### src/rtl/bp_pkg.sv
// Shared types and helpers for the branch target buffer.
//   bp_entry_t        : one BTB entry (valid, tag, target, direction counter)
//   CTR_WEAK_T/_NT    : weakly-taken / weakly-not-taken counter encodings
//   bp_index / bp_tag : PC field extraction for a given IDX_W / TAG_W
// Entry fields are sized for the largest supported configuration
// (XLEN <= 64, TAG_W <= 32, CTR_W <= 8). Narrower configurations keep the
// unused upper bits at zero, so full-width compares stay correct.
package bp_pkg;

  localparam int BP_MAX_XLEN  = 64;
  localparam int BP_MAX_TAG_W = 32;
  localparam int BP_MAX_CTR_W = 8;

  typedef struct packed {
    logic                    valid;
    logic [BP_MAX_TAG_W-1:0] tag;
    logic [BP_MAX_XLEN-1:0]  target;
    logic [BP_MAX_CTR_W-1:0] ctr;
  } bp_entry_t;

  // 1 followed by ctr_w-1 zeros
  function automatic logic [BP_MAX_CTR_W-1:0] CTR_WEAK_T(input int ctr_w);
    return BP_MAX_CTR_W'(1) << (ctr_w - 1);
  endfunction

  // 0 followed by ctr_w-1 ones
  function automatic logic [BP_MAX_CTR_W-1:0] CTR_WEAK_NT(input int ctr_w);
    return CTR_WEAK_T(ctr_w) - BP_MAX_CTR_W'(1);
  endfunction

  // pc[idx_w+1:2]
  function automatic logic [31:0] bp_index(input logic [BP_MAX_XLEN-1:0] pc,
                                           input int idx_w);
    logic [BP_MAX_XLEN-1:0] mask;
    mask = (BP_MAX_XLEN'(1) << idx_w) - BP_MAX_XLEN'(1);
    return 32'((pc >> 2) & mask);
  endfunction

  // pc[idx_w+1+tag_w:idx_w+2]
  function automatic logic [BP_MAX_TAG_W-1:0] bp_tag(input logic [BP_MAX_XLEN-1:0] pc,
                                                     input int idx_w,
                                                     input int tag_w);
    logic [BP_MAX_XLEN-1:0] mask;
    mask = (BP_MAX_XLEN'(1) << tag_w) - BP_MAX_XLEN'(1);
    return BP_MAX_TAG_W'((pc >> (idx_w + 2)) & mask);
  endfunction

endpackage

### src/rtl/bp_sat_ctr.sv
// Combinational saturating up/down counter step.
//   ctr      : current value
//   up       : 1 = increment, 0 = decrement
//   ctr_next : next value, held at all-ones / zero instead of wrapping
module bp_sat_ctr #(
  parameter int W = 2
) (
  input  logic [W-1:0] ctr,
  input  logic         up,
  output logic [W-1:0] ctr_next
);

  always_comb begin
    ctr_next = ctr;
    if (up) begin
      if (ctr != '1) ctr_next = ctr + W'(1);
    end else begin
      if (ctr != '0) ctr_next = ctr - W'(1);
    end
  end

endmodule

### src/rtl/branch_predictor.sv
// Branch target buffer with saturating direction counters for the IF stage.
//   clk, reset (async, active low)
//   lookup_pc -> pred_taken, pred_target        : same-cycle prediction
//   upd_*     -> mispredict, redirect_pc         : same-cycle resolution from EX
//   invalidate                                   : clear every valid bit
//   hit_count, mispredict_count                  : saturating statistics
// Table writes land on the clock edge, so a lookup and an update of the same
// index in one cycle see the old contents (no bypass).
module branch_predictor
  import bp_pkg::*;
#(
  parameter int XLEN    = 64,
  parameter int ENTRIES = 16,
  parameter int TAG_W   = 8,
  parameter int CTR_W   = 2,
  parameter int STAT_W  = 32
) (
  input  logic              clk,
  input  logic              reset,
  input  logic [XLEN-1:0]   lookup_pc,
  output logic              pred_taken,
  output logic [XLEN-1:0]   pred_target,
  input  logic              upd_valid,
  input  logic [XLEN-1:0]   upd_pc,
  input  logic              upd_taken,
  input  logic [XLEN-1:0]   upd_target,
  input  logic              upd_pred_taken,
  input  logic [XLEN-1:0]   upd_pred_target,
  output logic              mispredict,
  output logic [XLEN-1:0]   redirect_pc,
  input  logic              invalidate,
  output logic [STAT_W-1:0] hit_count,
  output logic [STAT_W-1:0] mispredict_count
);

  localparam int IDX_W = $clog2(ENTRIES);

  bp_entry_t table_q [ENTRIES];

  logic [IDX_W-1:0]        lookup_idx;
  logic [BP_MAX_TAG_W-1:0] lookup_tag;
  logic                    lookup_hit;

  logic [IDX_W-1:0]        upd_idx;
  logic [BP_MAX_TAG_W-1:0] upd_tag;
  bp_entry_t               upd_entry;
  bp_entry_t               upd_entry_next;
  logic                    upd_hit;
  logic                    upd_write;
  logic [CTR_W-1:0]        upd_ctr_next;

  logic [STAT_W-1:0]       hit_count_reg;
  logic [STAT_W-1:0]       hit_count_next;
  logic [STAT_W-1:0]       mispredict_count_reg;
  logic [STAT_W-1:0]       mispredict_count_next;

  // ---------------- lookup ----------------
  assign lookup_idx = IDX_W'(bp_index(BP_MAX_XLEN'(lookup_pc), IDX_W));
  assign lookup_tag = bp_tag(BP_MAX_XLEN'(lookup_pc), IDX_W, TAG_W);

  // Table is held cleared while reset is low, so no explicit reset gating
  // is needed here.
  assign lookup_hit  = table_q[lookup_idx].valid && (table_q[lookup_idx].tag == lookup_tag);
  assign pred_taken  = lookup_hit && table_q[lookup_idx].ctr[CTR_W-1];
  assign pred_target = pred_taken ? table_q[lookup_idx].target[XLEN-1:0]
                                  : lookup_pc + XLEN'(4);

  // ---------------- resolution ----------------
  assign mispredict  = upd_valid &&
                       ((upd_taken != upd_pred_taken) ||
                        (upd_taken && upd_pred_taken && (upd_target != upd_pred_target)));
  assign redirect_pc = upd_taken ? upd_target : upd_pc + XLEN'(4);

  // ---------------- update ----------------
  assign upd_idx   = IDX_W'(bp_index(BP_MAX_XLEN'(upd_pc), IDX_W));
  assign upd_tag   = bp_tag(BP_MAX_XLEN'(upd_pc), IDX_W, TAG_W);
  assign upd_entry = table_q[upd_idx];
  assign upd_hit   = upd_entry.valid && (upd_entry.tag == upd_tag);

  bp_sat_ctr #(.W(CTR_W)) u_dir_ctr (
    .ctr      (upd_entry.ctr[CTR_W-1:0]),
    .up       (upd_taken),
    .ctr_next (upd_ctr_next)
  );

  always_comb begin
    upd_entry_next = upd_entry;
    upd_write      = 1'b0;
    if (upd_valid) begin
      if (upd_hit) begin
        upd_write          = 1'b1;
        upd_entry_next.ctr = BP_MAX_CTR_W'(upd_ctr_next);
        if (upd_taken) upd_entry_next.target = BP_MAX_XLEN'(upd_target);
      end else if (upd_taken) begin
        // Allocate, evicting whatever aliased into this slot.
        upd_write             = 1'b1;
        upd_entry_next.valid  = 1'b1;
        upd_entry_next.tag    = upd_tag;
        upd_entry_next.target = BP_MAX_XLEN'(upd_target);
        upd_entry_next.ctr    = CTR_WEAK_T(CTR_W);
      end
      // Miss, not taken: nothing worth remembering.
    end
  end

  // ---------------- statistics ----------------
  bp_sat_ctr #(.W(STAT_W)) u_hit_stat (
    .ctr      (hit_count_reg),
    .up       (1'b1),
    .ctr_next (hit_count_next)
  );

  bp_sat_ctr #(.W(STAT_W)) u_mp_stat (
    .ctr      (mispredict_count_reg),
    .up       (1'b1),
    .ctr_next (mispredict_count_next)
  );

  assign hit_count        = hit_count_reg;
  assign mispredict_count = mispredict_count_reg;

  // ---------------- state ----------------
  always_ff @(posedge clk or negedge reset) begin
    if (!reset) begin
      for (int i = 0; i < ENTRIES; i++) begin
        table_q[i].valid  <= 1'b0;
        table_q[i].tag    <= '0;
        table_q[i].target <= '0;
        table_q[i].ctr    <= CTR_WEAK_NT(CTR_W);
      end
      hit_count_reg        <= '0;
      mispredict_count_reg <= '0;
    end else begin
      // Invalidate takes priority and drops a coincident update.
      if (invalidate) begin
        for (int i = 0; i < ENTRIES; i++) begin
          table_q[i].valid <= 1'b0;
        end
      end else if (upd_write) begin
        table_q[upd_idx] <= upd_entry_next;
      end
      if (lookup_hit) hit_count_reg        <= hit_count_next;
      if (mispredict) mispredict_count_reg <= mispredict_count_next;
    end
  end

endmodule

### config.mk
export PLATFORM = asap7
export DESIGN_NAME = branch_predictor
export DESIGN_NICKNAME = d
export VERILOG_FILES = /design/src/rtl/bp_pkg.sv /design/src/rtl/bp_sat_ctr.sv /design/src/rtl/branch_predictor.sv
export SDC_FILE = /design/constraint.sdc
export NUM_CORES = 2
export LEC_CHECK = 0
export BUFFER_PORTS_ARGS = -buffer_cell BUFx2_ASAP7_75t_R
export CAP_MARGIN = 20
export CELL_PAD_IN_SITES_DETAIL_PLACEMENT = 0
export CELL_PAD_IN_SITES_GLOBAL_PLACEMENT = 1
export CORE_ASPECT_RATIO = 0.7
export CORE_MARGIN = 0.5
export CORE_UTILIZATION = 40
export CORNER = BC
export CTS_BUF_LIST = BUFx16f_ASAP7_75t_R
export DETAILED_ROUTE_END_ITERATION = 8
export PLACE_DENSITY_LB_ADDON = 0.3
export SETUP_SLACK_MARGIN = 10.0
export SLEW_MARGIN = 20
export SYNTH_ARGS = -nofsm -noshare
export SYNTH_HDL_FRONTEND = slang
export SYNTH_SLANG_ARGS = --single-unit
### constraint.sdc
# times in ps, capacitances in fF
create_clock -name clk -period 898 [get_ports clk]
set_clock_uncertainty 20 [all_clocks]
set_input_delay 89.8 -clock clk [delete_from_list [all_inputs] [get_ports clk]]
set_output_delay 89.8 -clock clk [all_outputs]
set_load 2 [all_outputs]
# After elaboration in Yosys (flattened, before gate mapping)
# Cells that the tools add are included.
[word_totals] out_inout_bits=194 reg_bits=1744 word_cells=137 in_bits=262
[op_classes] bitwise_logic=3 n_reduce_logical=13 eq_ne=7 add_sub_neg=6 n_mux=39 n_lt_le_gt_ge=3
[op_table] cell="1680-bit bitwise mux" count=1
[op_table] cell="1680-bit two-way mux" count=1
[op_table] cell="105-bit binary-select mux with 4-bit select" count=2
[op_table] cell="105-bit two-way mux" count=7
[op_table] cell="105-bit demux with 4-bit select" count=1
[op_table] cell="64-bit two-way mux" count=3
[op_table] cell="64-bit by 3-bit adder with 64-bit output (second input constant)" count=2
[op_table] cell="72-bit two-way mux" count=1
[op_table] cell="32-bit by 1-bit adder with 32-bit output (second input constant)" count=2
[op_table] cell="32-bit by 8-bit equality test with 1-bit output" count=2
[op_table] cell="32-bit != test (second input constant)" count=2
[op_table] cell="64-bit != test" count=1
[op_table] cell="33-bit two-way mux" count=1
[op_table] cell="1-bit two-way mux" count=19
[op_table] cell="5-bit greater-or-equal comparator (second input constant)" count=2
[op_table] cell="4-bit inverter with 5-bit output" count=2
[op_table] cell="1-bit logical AND" count=7
[op_table] cell="2-bit two-way mux" count=3
[op_table] cell="2-bit AND reduction" count=3
[op_table] cell="5-bit by 1-bit < comparator with 1-bit output (second input constant)" count=1
[op_table] cell="2-bit nonzero test" count=2
[op_table] cell="2-bit by 1-bit adder with 2-bit output (second input constant)" count=1
[op_table] cell="2-bit != test (second input constant)" count=1
[op_table] cell="2-bit by 1-bit subtractor with 2-bit output (second input constant)" count=1
[op_table] cell="other kinds (3)" count=3

# Depth between registers and ports, before layout
[logic_depth] depth_word=12 ltp_mapped=18 ltp_nobuf=10

# By module
# A second synthesis with hierarchy kept.
[unflattened] cells_unflattened=11645 area_unflattened_um2=1556.050
[by_module_without_submodules] module="branch_predictor" cells_each=11062 n_inst=1 area_each_um2=1496.564 seq_area_each_um2=624.724
[by_module_without_submodules] module="bp_sat_ctr at u_hit_stat ..." cells_each=290 n_inst=2 area_each_um2=29.583 seq_area_each_um2=0.000
[by_module_without_submodules] module="bp_sat_ctr at u_dir_ctr" cells_each=3 n_inst=1 area_each_um2=0.321 seq_area_each_um2=0.000

# Least setup slack after synthesis
# No wires, ideal clock.
[synth_path] kind="input to output" from="input upd_pc[3]" to="output redirect_pc[62]" arrival_ps=438.0 path_buffers=4 cell_stages=14 t_required_ps=788.2 slack_ps=350.2 cell_sequence="BUFx6f BUFx12f BUFx12f BUFx6f AND5x2 AND5x2 AND5x2 AND5x2 AND4x1 AND3x1 AND5x1 AND5x1 XOR2x1 OA21x2"
[synth_via] elab_chain_cells=2
[synth_lines] element="start, declared" line="branch_predictor.sv:24" rtl="input logic [XLEN-1:0] upd_pc,"
[synth_lines] element="64-bit by 3-bit adder with 64-bit output" line="branch_predictor.sv:72" rtl="assign redirect_pc = upd_taken ? upd_target : upd_pc + XLEN'(4);"
[synth_lines] element="64-bit two-way mux" line="branch_predictor.sv:72"
[synth_lines] element="end, declared" line="branch_predictor.sv:30" rtl="output logic [XLEN-1:0] redirect_pc,"
# Every way passes these cells.

# Worst setup path in the final report
[layout_path] from="input upd_pc[5]" to="register table_q[1007] in the netlist's numbering"
[layout_via] elab_chain_cells=9 elab_cells_between_ends=19 cone_classes="order compare: 2; eq/ne: 1; mux: 12; bitwise: 1; reduce/logical: 3"
[layout_lines] element="4-bit inverter with 5-bit output (implied by the code) (*)" line="branch_predictor.sv:77, branch_predictor.sv:140"
[layout_lines] element="105-bit binary-select mux with 4-bit select" line="branch_predictor.sv:77" rtl="assign upd_entry = table_q[upd_idx];"
[layout_lines] element="105-bit two-way mux (implied by the code) (2 in a row)" line="branch_predictor.sv:77"
[layout_lines] element="32-bit by 8-bit equality test with 1-bit output" line="branch_predictor.sv:78" rtl="assign upd_hit = upd_entry.valid && (upd_entry.tag == upd_tag);"
[layout_lines] element="1-bit logical AND" line="branch_predictor.sv:78"
[layout_lines] element="72-bit two-way mux / 1-bit two-way mux (equally long branches)" line="branch_predictor.sv:90" rtl="if (upd_hit) begin"
[layout_lines] element="105-bit two-way mux / 1-bit two-way mux (equally long branches)" line="branch_predictor.sv:89" rtl="if (upd_valid) begin"
[layout_lines] element="1680-bit bitwise mux / 2-bit AND reduction (equally long branches)"
[layout_lines] element="end signal, assigned by index" line="branch_predictor.sv:140" rtl="table_q[upd_idx] <= upd_entry_next;"
[layout_lines] element="end, declared" line="branch_predictor.sv:38" rtl="bp_entry_t table_q [ENTRIES];"
# Mark *: on every way between the ends. The rest lies on a longest branch, timed or not. The select of a mux whose other input is x is not followed.
# A chain may end at the register's enable or synchronous reset.

==> impl_metrics.ini <==
[sta]
whs_ps = 18.00
tns_ps = 0
timing.final.crit_share_pct = 92.44
final-hold-violation-count = 0
min_period_ps = 830.1
tightest_slew_ps = 301.5
fmax_mhz = 1205
final-setup-viol-count = 0
maxSlewViolCount = 0
maxSlewHeadroom_pct = 5.789
rsz0062_at_grt = no

[synth]
synth_area_mm2 = 0.001529
syn_inst = 11154
synth_seq_cells = 1648
syn-mean-instance-area_um2 = 0.1371
yosysTopAreaCell = DFFASRHQNx1
synth_seq_area_share_pct = 40.87
synth_flop_cell = DFFASRHQNx1
async_reset_ff_share_pct = 100.0
ys_types = 48
synth_top_area_share_pct = 40.87
yosys_warnings = 1
synthTopCellsByArea = DFFASRHQNx1 (41%), OAI21x1 (6.7%), OA211x2 (6.5%)

[setup_path]
worst_setup_path_start_kind = input pin
critPathKind = in2reg
cp_data_arrival_time_ps = 881
crit_path_end_kind = register
cp_max_fo = 60
required_ps = 949

[pwr]
total_leakage_power_uw = 0.8605
power.density_mw_per_mm2 = 4722
p_total_uw = 7720
peakVddDrop_v = 0.002480

[floorplan]
die_w_um = 74.89
rows = 191
start_util_pct = 40.16
dieHeight_um = 52.72
die_area_mm2 = 0.003948
pin_count = 456
core_mm2 = 0.003807

[final_layout]
final_nets = 12749
diodes = 0
final_cells = 13126
layout_common_cells = DFFASRHQNx1 (1648), TIEHIx1 (1648), INVx1 (915), OA21x2 (915), OAI21x1 (878)
largest_register_ffs = 1584
num-fill-cells = 18591
fin_util_pct = 42.95
seq_area_um2 = 624.7
areaGrowthSynthToFinish_pct = 6.946
drive_gt1_share_pct = 29.87
multi_input_area_um2 = 782.3

[drt]
drt_pass1_iterations = 6
routed_wirelength_um = 59950
m2Wirelength_um = 19690
ant_nets = 0
dr_total_vias = 130905
viasPerCell = 9.973
dr_wl_m4_um = 11240
drc = 0
wl_m3_um = 26530
wire_per_inst_um = 4.567
dr.first_iter.drc_count = 3971

[placed_design]
hpwl_um = 36900
place_congestion = 0.6306
dp_cells = 12954
io_buffers = 455

[grt]
grt_max_degree = 129
grt_overflow_total = 0
grt.total_usage_pct = 17.43
grt_first_pass_wirelength_um = 80120
first_global_vias = 105562

[clocking]
cts_resized = 0
root_buffer = BUFx16f
htree_num_levels = 3
insertion_delay_ps = 90
numClockSinks = 1648
cts_tree = built
cts_buffers = 84
path_clk_slew_ps = 14
cts_max_path_buffers = 3

[worst_hold_path]
hp-class = reg2reg

[job]
maxCapViolCount = 0

[status]
status = finished, final reports clean
worst paths after layout:
kind                               start       endpoint  slack, ps  cells after the start
max                            upd_pc[5]  table_q[1007]         68                     12
min reg2reg                 table_q[375]   table_q[375]         18                      1
max reg2reg                table_q[1347]  table_q[1007]        293                     11
max in group asynchronous          reset  table_q[1360]        613                      4
min                         table_q[375]   table_q[375]         18                      1
min in group asynchronous          reset  table_q[1464]         26                      3
cell type report:
type                            instances  area share [%]
Tie cell                             1648           4.409
Tap cell                              575           1.026
Inverter                              910           2.447
Clock inverter                         64          0.2800
Clock buffer                           86           1.687
Sequential cell                      1648           38.21
Timing Repair Buffer                  719           4.088
Multi-Input combinational cell       7476           47.85
cells by family (layout without fill, tap and decap cells):
| kind of cell | count (synthesis) | in the layout | share of synthesized area, % |
|---|---|---|---|
| other cells | 1 | 1648 | 0.002861 |
| flops | 1648 | 1648 | 40.87 |
| buf+inv | 2029 | 1779 | 8.075 |
| simple gates | 3464 | 3464 | 20.57 |
| xor+xnor | 198 | 198 | 2.079 |
| compound gates | 3814 | 3814 | 28.41 |
repair_timing:
item / 4_1_cts / 5_1_grt
hold buffers: 3 / 0
setup buffers: 0 / 0
endpoints found under the hold margin: 18 / 0
synth_stat cells, types with 244 or more instances:
cell,n
AND2x2,532
AND3x1,244
AO21x1,621
BUFx2,1022
DFFASRHQNx1,1648
INVx1,909
NAND2x1,838
NOR2x1,387
OA211x2,852
OA21x2,915
OAI21x1,878
OR3x1,844
OR4x1,341
stage by stage:
stage | setup WS, ps | area (um2)
after global placement | 88.91 | 1595
final | 67.92 | 1635
after global routing | 94.47 | 1635
after CTS | 118.9 | 1629
after floorplan | 350.2 | 1601
after detailed placement | 78.43 | 1596
report_power, final:
group          internal (uW)  total [uW]  switching (uW)
Clock                    909        1970            1060
Sequential              3000        3510             501
Combinational           1100        2250            1140
worst max-delay path, stage by stage:
cell and delay (ps):
BUFx3 22, INVx3 101, NAND2x2 85, OA33x2 59, NAND2x1 15, XNOR2x2 31
AO21x1 17, OR4x1 32, OA21x2 56, BUFx6f 40, OR2x2 94, OA21x2 43
routing by layer:
| metal | share of wire [%] | global-route usage, % |
|---|---|---|
| M5 | 3.9 | 4.076 |
| M7 | 0.055 | 0.05989 |
| M6 | 0.16 | 0.1704 |
| M4 | 19 | 9.075 |
| M2 | 33 | 40.91 |
| M3 | 44 | 32.18 |
Note: power is estimated with default switching activity, not from simulation.
